### config.mk
export PLATFORM = ihp-sg13g2
export DESIGN_NAME = i2c_block_loader_flat
export DESIGN_NICKNAME = d
export VERILOG_FILES = /design/src/rtl/i2c_block_loader_if.sv /design/src/rtl/i2c_block_loader.sv /design/src/flat_wrapper.sv
export SDC_FILE = /design/constraint.sdc
export NUM_CORES = 1
export LEC_CHECK = 0
export BUFFER_PORTS_ARGS = -buffer_cell sg13g2_buf_4
export CORE_MARGIN = 20
export CORE_UTILIZATION = 53
export CTS_CLUSTER_SIZE = 8
export DETAILED_ROUTE_END_ITERATION = 6
export HOLD_SLACK_MARGIN = 0.1
export PLACE_DENSITY = 0.85
export SETUP_SLACK_MARGIN = 0.2
export SLEW_MARGIN = 20
export SYNTH_ARGS = -nofsm -noshare
export SYNTH_HDL_FRONTEND = slang
export SYNTH_SLANG_ARGS = --single-unit
### constraint.sdc
create_clock -name clk -period 2.25 [get_ports clk]
set_input_delay 0.225 -clock clk [delete_from_list [all_inputs] [get_ports clk]]
set_output_delay 0.225 -clock clk [all_outputs]
set_load 0.1 [all_outputs]
### src/rtl/i2c_block_loader_if.sv
// Bus between the I2C slave front end, the SRAM write port and the block loader.
// The master side drives the I2C event strobes; the slave side is the loader itself.
interface i2c_block_loader_if;
    logic        i2c_start;
    logic        i2c_rw;
    logic [7:0]  rx_byte;
    logic        rx_valid;
    logic        i2c_stop;
    logic [63:0] key1;
    logic [63:0] key2;
    logic        keys_valid;
    logic [15:0] sram_addr;
    logic [63:0] sram_wdata;
    logic        sram_write_en;
    logic        data_ready;
    logic [15:0] block_count;
    logic        overflow;
    logic        key_error;

    modport master (
        output i2c_start, i2c_rw, rx_byte, rx_valid, i2c_stop,
        input  key1, key2, keys_valid, sram_addr, sram_wdata, sram_write_en,
        input  data_ready, block_count, overflow, key_error
    );

    modport slave (
        input  i2c_start, i2c_rw, rx_byte, rx_valid, i2c_stop,
        output key1, key2, keys_valid, sram_addr, sram_wdata, sram_write_en,
        output data_ready, block_count, overflow, key_error
    );
endinterface

### src/rtl/i2c_block_loader.sv
// Captures key1/key2 from the first 16 bytes of an I2C write, then packs the remaining bytes
// MSB-first into 64-bit SRAM blocks and pulses data_ready when the transaction completes.
module i2c_block_loader #(
    parameter logic [15:0] BASE_ADDR  = 16'h0000,
    parameter logic [15:0] MAX_BLOCKS = 16'd1024
) (
    input logic               clk,
    input logic               n_rst,
    i2c_block_loader_if.slave bus
);
    typedef enum logic [2:0] {StIdle, StKey1, StKey2, StData, StFlush, StDone} state_e;

    state_e      state_q, state_d;
    logic [2:0]  byte_cnt_q, byte_cnt_d;
    logic [63:0] acc_q, acc_d, acc_next;
    logic [63:0] key1_q, key1_d;
    logic [63:0] key2_q, key2_d;
    logic        keys_valid_q, keys_valid_d;
    logic [15:0] sram_addr_q, sram_addr_d;
    logic [63:0] sram_wdata_q, sram_wdata_d;
    logic        sram_we_q, sram_we_d;
    logic        data_ready_q, data_ready_d;
    logic [15:0] block_count_q, block_count_d;
    logic        overflow_q, overflow_d;
    logic        key_error_q, key_error_d;
    logic        full;

    assign full = (block_count_q == MAX_BLOCKS);

    // Starting a group clears the accumulator, so a flushed partial block is zero-padded.
    always_comb begin
        acc_next = (byte_cnt_q == 3'd0) ? 64'd0 : acc_q;
        acc_next[{~byte_cnt_q, 3'b000} +: 8] = bus.rx_byte;
    end

    always_comb begin
        state_d       = state_q;
        byte_cnt_d    = byte_cnt_q;
        acc_d         = acc_q;
        key1_d        = key1_q;
        key2_d        = key2_q;
        keys_valid_d  = keys_valid_q;
        sram_addr_d   = sram_addr_q;
        sram_wdata_d  = sram_wdata_q;
        sram_we_d     = 1'b0;
        data_ready_d  = 1'b0;
        block_count_d = block_count_q;
        overflow_d    = overflow_q;
        key_error_d   = 1'b0;

        unique case (state_q)
            StIdle: begin
                if (bus.i2c_start && !bus.i2c_rw) begin
                    state_d       = StKey1;
                    byte_cnt_d    = 3'd0;
                    block_count_d = 16'd0;
                    overflow_d    = 1'b0;
                    keys_valid_d  = 1'b0;
                end
            end

            StKey1, StKey2, StData: begin
                if (bus.i2c_start) begin
                    // Abort: any partially assembled block is dropped.
                    byte_cnt_d = 3'd0;
                    if (bus.i2c_rw) begin
                        state_d = StIdle;
                    end else begin
                        state_d       = StKey1;
                        block_count_d = 16'd0;
                        overflow_d    = 1'b0;
                        keys_valid_d  = 1'b0;
                    end
                end else begin
                    if (bus.rx_valid) begin
                        if (state_q == StData && full) begin
                            overflow_d = 1'b1;
                        end else begin
                            acc_d      = acc_next;
                            byte_cnt_d = byte_cnt_q + 3'd1;
                            if (byte_cnt_q == 3'd7) begin
                                if (state_q == StKey1) begin
                                    key1_d  = acc_next;
                                    state_d = StKey2;
                                end else if (state_q == StKey2) begin
                                    key2_d       = acc_next;
                                    keys_valid_d = 1'b1;
                                    state_d      = StData;
                                end else begin
                                    sram_wdata_d  = acc_next;
                                    sram_addr_d   = BASE_ADDR + block_count_q;
                                    sram_we_d     = 1'b1;
                                    block_count_d = block_count_q + 16'd1;
                                end
                            end
                        end
                    end

                    // Stop is judged against the state reached after the coincident byte.
                    if (bus.i2c_stop) begin
                        if (state_d != StData) begin
                            key_error_d = 1'b1;
                            byte_cnt_d  = 3'd0;
                            state_d     = StIdle;
                        end else if (byte_cnt_d != 3'd0) begin
                            sram_wdata_d  = acc_d;
                            sram_addr_d   = BASE_ADDR + block_count_q;
                            sram_we_d     = 1'b1;
                            block_count_d = block_count_q + 16'd1;
                            state_d       = StFlush;
                        end else begin
                            data_ready_d = (block_count_d != 16'd0);
                            state_d      = StDone;
                        end
                    end
                end
            end

            StFlush: begin
                byte_cnt_d   = 3'd0;
                data_ready_d = (block_count_q != 16'd0);
                state_d      = StDone;
            end

            StDone: begin
                state_d = StIdle;
            end

            default: begin
                state_d = StIdle;
            end
        endcase
    end

    always_ff @(posedge clk or negedge n_rst) begin
        if (!n_rst) begin
            state_q       <= StIdle;
            byte_cnt_q    <= 3'd0;
            acc_q         <= 64'd0;
            key1_q        <= 64'd0;
            key2_q        <= 64'd0;
            keys_valid_q  <= 1'b0;
            sram_addr_q   <= 16'd0;
            sram_wdata_q  <= 64'd0;
            sram_we_q     <= 1'b0;
            data_ready_q  <= 1'b0;
            block_count_q <= 16'd0;
            overflow_q    <= 1'b0;
            key_error_q   <= 1'b0;
        end else begin
            state_q       <= state_d;
            byte_cnt_q    <= byte_cnt_d;
            acc_q         <= acc_d;
            key1_q        <= key1_d;
            key2_q        <= key2_d;
            keys_valid_q  <= keys_valid_d;
            sram_addr_q   <= sram_addr_d;
            sram_wdata_q  <= sram_wdata_d;
            sram_we_q     <= sram_we_d;
            data_ready_q  <= data_ready_d;
            block_count_q <= block_count_d;
            overflow_q    <= overflow_d;
            key_error_q   <= key_error_d;
        end
    end

    assign bus.key1          = key1_q;
    assign bus.key2          = key2_q;
    assign bus.keys_valid    = keys_valid_q;
    assign bus.sram_addr     = sram_addr_q;
    assign bus.sram_wdata    = sram_wdata_q;
    assign bus.sram_write_en = sram_we_q;
    assign bus.data_ready    = data_ready_q;
    assign bus.block_count   = block_count_q;
    assign bus.overflow      = overflow_q;
    assign bus.key_error     = key_error_q;
endmodule

### src/flat_wrapper.sv
// flat-port wrapper written by rule: the top's interface ports become plain ports
module i2c_block_loader_flat 
#(
    parameter logic [15:0] BASE_ADDR  = 16'h0000,
    parameter logic [15:0] MAX_BLOCKS = 16'd1024
)
  (clk, n_rst, bus_i2c_start, bus_i2c_rw, bus_rx_byte, bus_rx_valid, bus_i2c_stop, bus_key1, bus_key2, bus_keys_valid, bus_sram_addr, bus_sram_wdata, bus_sram_write_en, bus_data_ready, bus_block_count, bus_overflow, bus_key_error);
  i2c_block_loader_if bus_i ();
  input logic clk;
  input logic n_rst;
  input wire logic [$bits(bus_i.i2c_start)-1:0] bus_i2c_start;
  input wire logic [$bits(bus_i.i2c_rw)-1:0] bus_i2c_rw;
  input wire logic [$bits(bus_i.rx_byte)-1:0] bus_rx_byte;
  input wire logic [$bits(bus_i.rx_valid)-1:0] bus_rx_valid;
  input wire logic [$bits(bus_i.i2c_stop)-1:0] bus_i2c_stop;
  output wire logic [$bits(bus_i.key1)-1:0] bus_key1;
  output wire logic [$bits(bus_i.key2)-1:0] bus_key2;
  output wire logic [$bits(bus_i.keys_valid)-1:0] bus_keys_valid;
  output wire logic [$bits(bus_i.sram_addr)-1:0] bus_sram_addr;
  output wire logic [$bits(bus_i.sram_wdata)-1:0] bus_sram_wdata;
  output wire logic [$bits(bus_i.sram_write_en)-1:0] bus_sram_write_en;
  output wire logic [$bits(bus_i.data_ready)-1:0] bus_data_ready;
  output wire logic [$bits(bus_i.block_count)-1:0] bus_block_count;
  output wire logic [$bits(bus_i.overflow)-1:0] bus_overflow;
  output wire logic [$bits(bus_i.key_error)-1:0] bus_key_error;
  assign bus_i.i2c_start = bus_i2c_start;
  assign bus_i.i2c_rw = bus_i2c_rw;
  assign bus_i.rx_byte = bus_rx_byte;
  assign bus_i.rx_valid = bus_rx_valid;
  assign bus_i.i2c_stop = bus_i2c_stop;
  assign bus_key1 = bus_i.key1;
  assign bus_key2 = bus_i.key2;
  assign bus_keys_valid = bus_i.keys_valid;
  assign bus_sram_addr = bus_i.sram_addr;
  assign bus_sram_wdata = bus_i.sram_wdata;
  assign bus_sram_write_en = bus_i.sram_write_en;
  assign bus_data_ready = bus_i.data_ready;
  assign bus_block_count = bus_i.block_count;
  assign bus_overflow = bus_i.overflow;
  assign bus_key_error = bus_i.key_error;
  i2c_block_loader #(.BASE_ADDR(BASE_ADDR), .MAX_BLOCKS(MAX_BLOCKS)) u_core (.clk(clk), .n_rst(n_rst), .bus(bus_i));
endmodule
==> results.cfg <==
[route]
routed_wl_mm = 62.98
vias_per_cell = 6.731
vias = 13436
drc = 0
ant_nets = 0
drtPass1Iterations = 7
drt_iter0_drc = 892
avgRoutedWirePerCell_um = 31.55

[yosys]
synth_nets = 1653
yosys.area.top_type = dfrbpq_1
syn_inst = 1639
yosysUniqueCellTypes = 32
yosys-top-cells-area = dfrbpq_1 (55%), o21ai_1 (10%), nand2_1 (7.4%)
netlist_area_um2 = 26870
ys_seq_elements = 299
postSynthAreaPerCell_um2 = 16.39
yosysSeqAreaShare_pct = 54.52
synth_top_cell_area_share_pct = 54.52
yosys_warnings = 1

[sta]
setup_viol = 0
finalHoldViolations = 0
final_max_slew_viol_count = 0
drv_fanout = 0
worst_slack_ns = 0.3107
skew_ns = 0.01553
fmax_ghz = 0.5156
fin_crit_sh_pct = 86.19
slew_headroom_pct = 80.35
fin_crit_ns = 1.939
tightest_slew_ns = 0.4928
fin_tns_setup_ns = 0
grt_setup_unrepaired = yes

[die]
tap_cells = 0
initial_utilization_pct = 54.55
num_rows = 58
dieHeight_um = 265.2
core_area_um2 = 49250
die-area_um2 = 70300
fp.dieW_um = 265.2
io_pins = 243

[setup_path]
r2r_start = u_core.byte_cnt_q[2]
r2r_end = u_core.bus.sram_wdata[22]
crit_chain = buf_1, buf_1, buf_1, buf_1, buf_1, nand2b_1, o21ai_1, a22oi_1, nand2_1, nand3_1, nand3_1
rrSetupSlack_ns = 0.31
critPathArrivalTime_ns = 2.11
cp_num_buf_inv = 5
path_delay_family = buffers and inverters
cpMostUsedCell = buf_1
crit_fanout = 8
path_class = flop to flop
end_kind = flop
slowest_stage = a22oi_1
reg2reg_depth = 11
start_kind = flop
cp_slowest_stage_delay_ns = 0.23
required_ns = 2.42

[global_routing]
grt_pass1_wl_mm = 95.38
grt_max_degree = 9
grt_pass1_vias = 13178
antenna_found_initial = 0
grt_overflow = 0
track_usage_pct = 11.51

[place]
place_ws_ns = 0.2405
gp_congestion = 0.5540
placed_cells = 1932
hpwl_mm = 48.42
port_buffers = 242

[clocking]
cts.sink_count = 299
clockBufferDepth = 3
clk_latency_ns = 0.31
cts_buffers = 47
ctsRootBufferMaster = buf_8
cts.htree.levels = 3
clkSlewWorstSetupHoldPaths_ns = 0.03
tritoncts = built

[final_layout]
layout_common_cells = o21ai_1 (309), dfrbpq_1 (299), nand2_1 (274), buf_4 (242), buf_1 (224)
antenna_cells = 0
final_common_cell = o21ai_1
seq_area_um2 = 14650
layout.nets = 2009
fillers = 2243
multiInputGateArea_um2 = 10370
stdcell_count = 1996
syn_to_final_growth_pct = 21.67
final_layout_size_suffix_gt1_share_pct = 15.93

[worst_hold_path]
min_from = bus_rx_byte[5]
min_delay_path_depth = 2
hold_class = input port to flop
min_to = u_core.acc_q[61]

[power_and_ir_drop]
ir_drop_v = 0.006635
p_leak_uw = 1.309
power_per_cell_area_nw_per_um2 = 378.3

[run_status]
outcome = finished clean

[job]
cap_violations = 0
-- logic make-up (layout without fill, tap and decap cells) --
logic type | count (synthesis) | count (layout) | synth area share, %
AND/OR/NAND/NOR | 655 | 655 | 20.77
AO/OA/AOI/OAI | 422 | 422 | 14.72
flip-flops | 299 | 299 | 54.52
buffers and inverters | 217 | 574 | 6.916
multiplexers | 44 | 44 | 2.972
XOR/XNOR | 2 | 2 | 0.1081
-- power by group --
group / internal, µW / switching, µW
Clock: 2930 / 1530
Combinational: 170 / 386
Sequential: 7300 / 46.0
Total: 10400 / 1960
-- layout make-up --
cell class,count,share of cell area [%]
Inverter,35,0.5828
Clock buffer,50,6.338
Multi-Input combinational cell,1123,31.71
Timing Repair Buffer,489,16.56
Sequential cell,299,44.81
-- metal layers --
metal | share of wire (%) | up-vias | GRT usage [%] | routed length, µm
Metal1 | - | 6499 | - | -
Metal2 | 50 | 6355 | 28.52 | 31290
Metal3 | 45 | 576 | 18.31 | 28340
Metal4 | 5.3 | 6 | 0.2964 | 3313
Metal5 | 0.048 | - | 0 | 30
-- cells in the mapped netlist --
cell,count
dfrbpq_1,299
nand2_1,274
nand3_1,102
nor3_1,19
xnor2_1,1
a22oi_1,41
o21ai_1,309
or2_1,3
nor4_2,2
nor4_1,6
nand4_1,6
buf_8,6
nor2_1,51
and3_1,20
and2_1,11
nand2b_1,122
and4_1,4
buf_1,115
a221oi_1,1
inv_1,35
buf_4,12
nor2_2,1
or3_1,11
a21o_1,13
or4_1,6
buf_2,47
buf_16,2
xor2_1,1
nor2b_1,14
nand3b_1,3
mux2_1,44
a21oi_1,58
-- worst register-to-register path, delay by kind of cell, from the launching register on --
kind            cells  stage delay, ns
compound gates      2            0.29
buf+inv             5            0.92
flops               1            0.22
simple gates        4            0.36
-- sequential cells by signal, summed over array words and instances (netlist names) --
signal and cells:
u_core.bus.sram_wdata 64, u_core.bus.key2 64, u_core.bus.data_ready 1, u_core.bus.overflow 1, u_core.bus.key1 64, u_core.byte_cnt_q 3, u_core.bus.sram_write_en 1, u_core.bus.key_error 1
u_core.bus.block_count 16, u_core.bus.sram_addr 16, u_core.bus.keys_valid 1, u_core.state_q 3, u_core.acc_q 64
-- how the worst max path moves through the flow --
stage / from / to / slack, ns / cells after the start
floorplan: u_core.bus.block_count[0] / u_core.bus.sram_addr[4] / 0.43 / 12
CTS: u_core.bus.block_count[0] / u_core.bus.sram_wdata[22] / 0.22 / 8
finish: u_core.byte_cnt_q[2] / u_core.bus.sram_wdata[22] / 0.31 / 11
detailed placement: u_core.bus.block_count[0] / u_core.bus.sram_wdata[22] / 0.24 / 8
global route: u_core.byte_cnt_q[2] / u_core.bus.sram_wdata[22] / 0.17 / 11
global placement: u_core.bus.block_count[0] / u_core.bus.sram_wdata[22] / 0.37 / 8
-- metrics by stage --
stage          total power (µW)  util, %  instance area (µm²)  hold slack [ns]
6_report                  12370    66.38                32690           0.1680
5_1_grt                   12600    66.38                32690           0.1548
4_1_cts                   12370    66.19                32600           0.1613
3_5_place_dp               7949    61.88                30480           0.2792
3_3_place_gp               7929    61.88                30480           0.2748
2_1_floorplan              7723        -                26870           0.2711
-- repair_timing --
item                       in CTS  in global routing
hold endpoints to repair        2                  0
hold buffers                    3                  0
setup buffers                   0                 11
setup endpoints to repair       0                 63
gates resized for setup         0                  5
No activity file was read; power rests on OpenSTA's default activity.
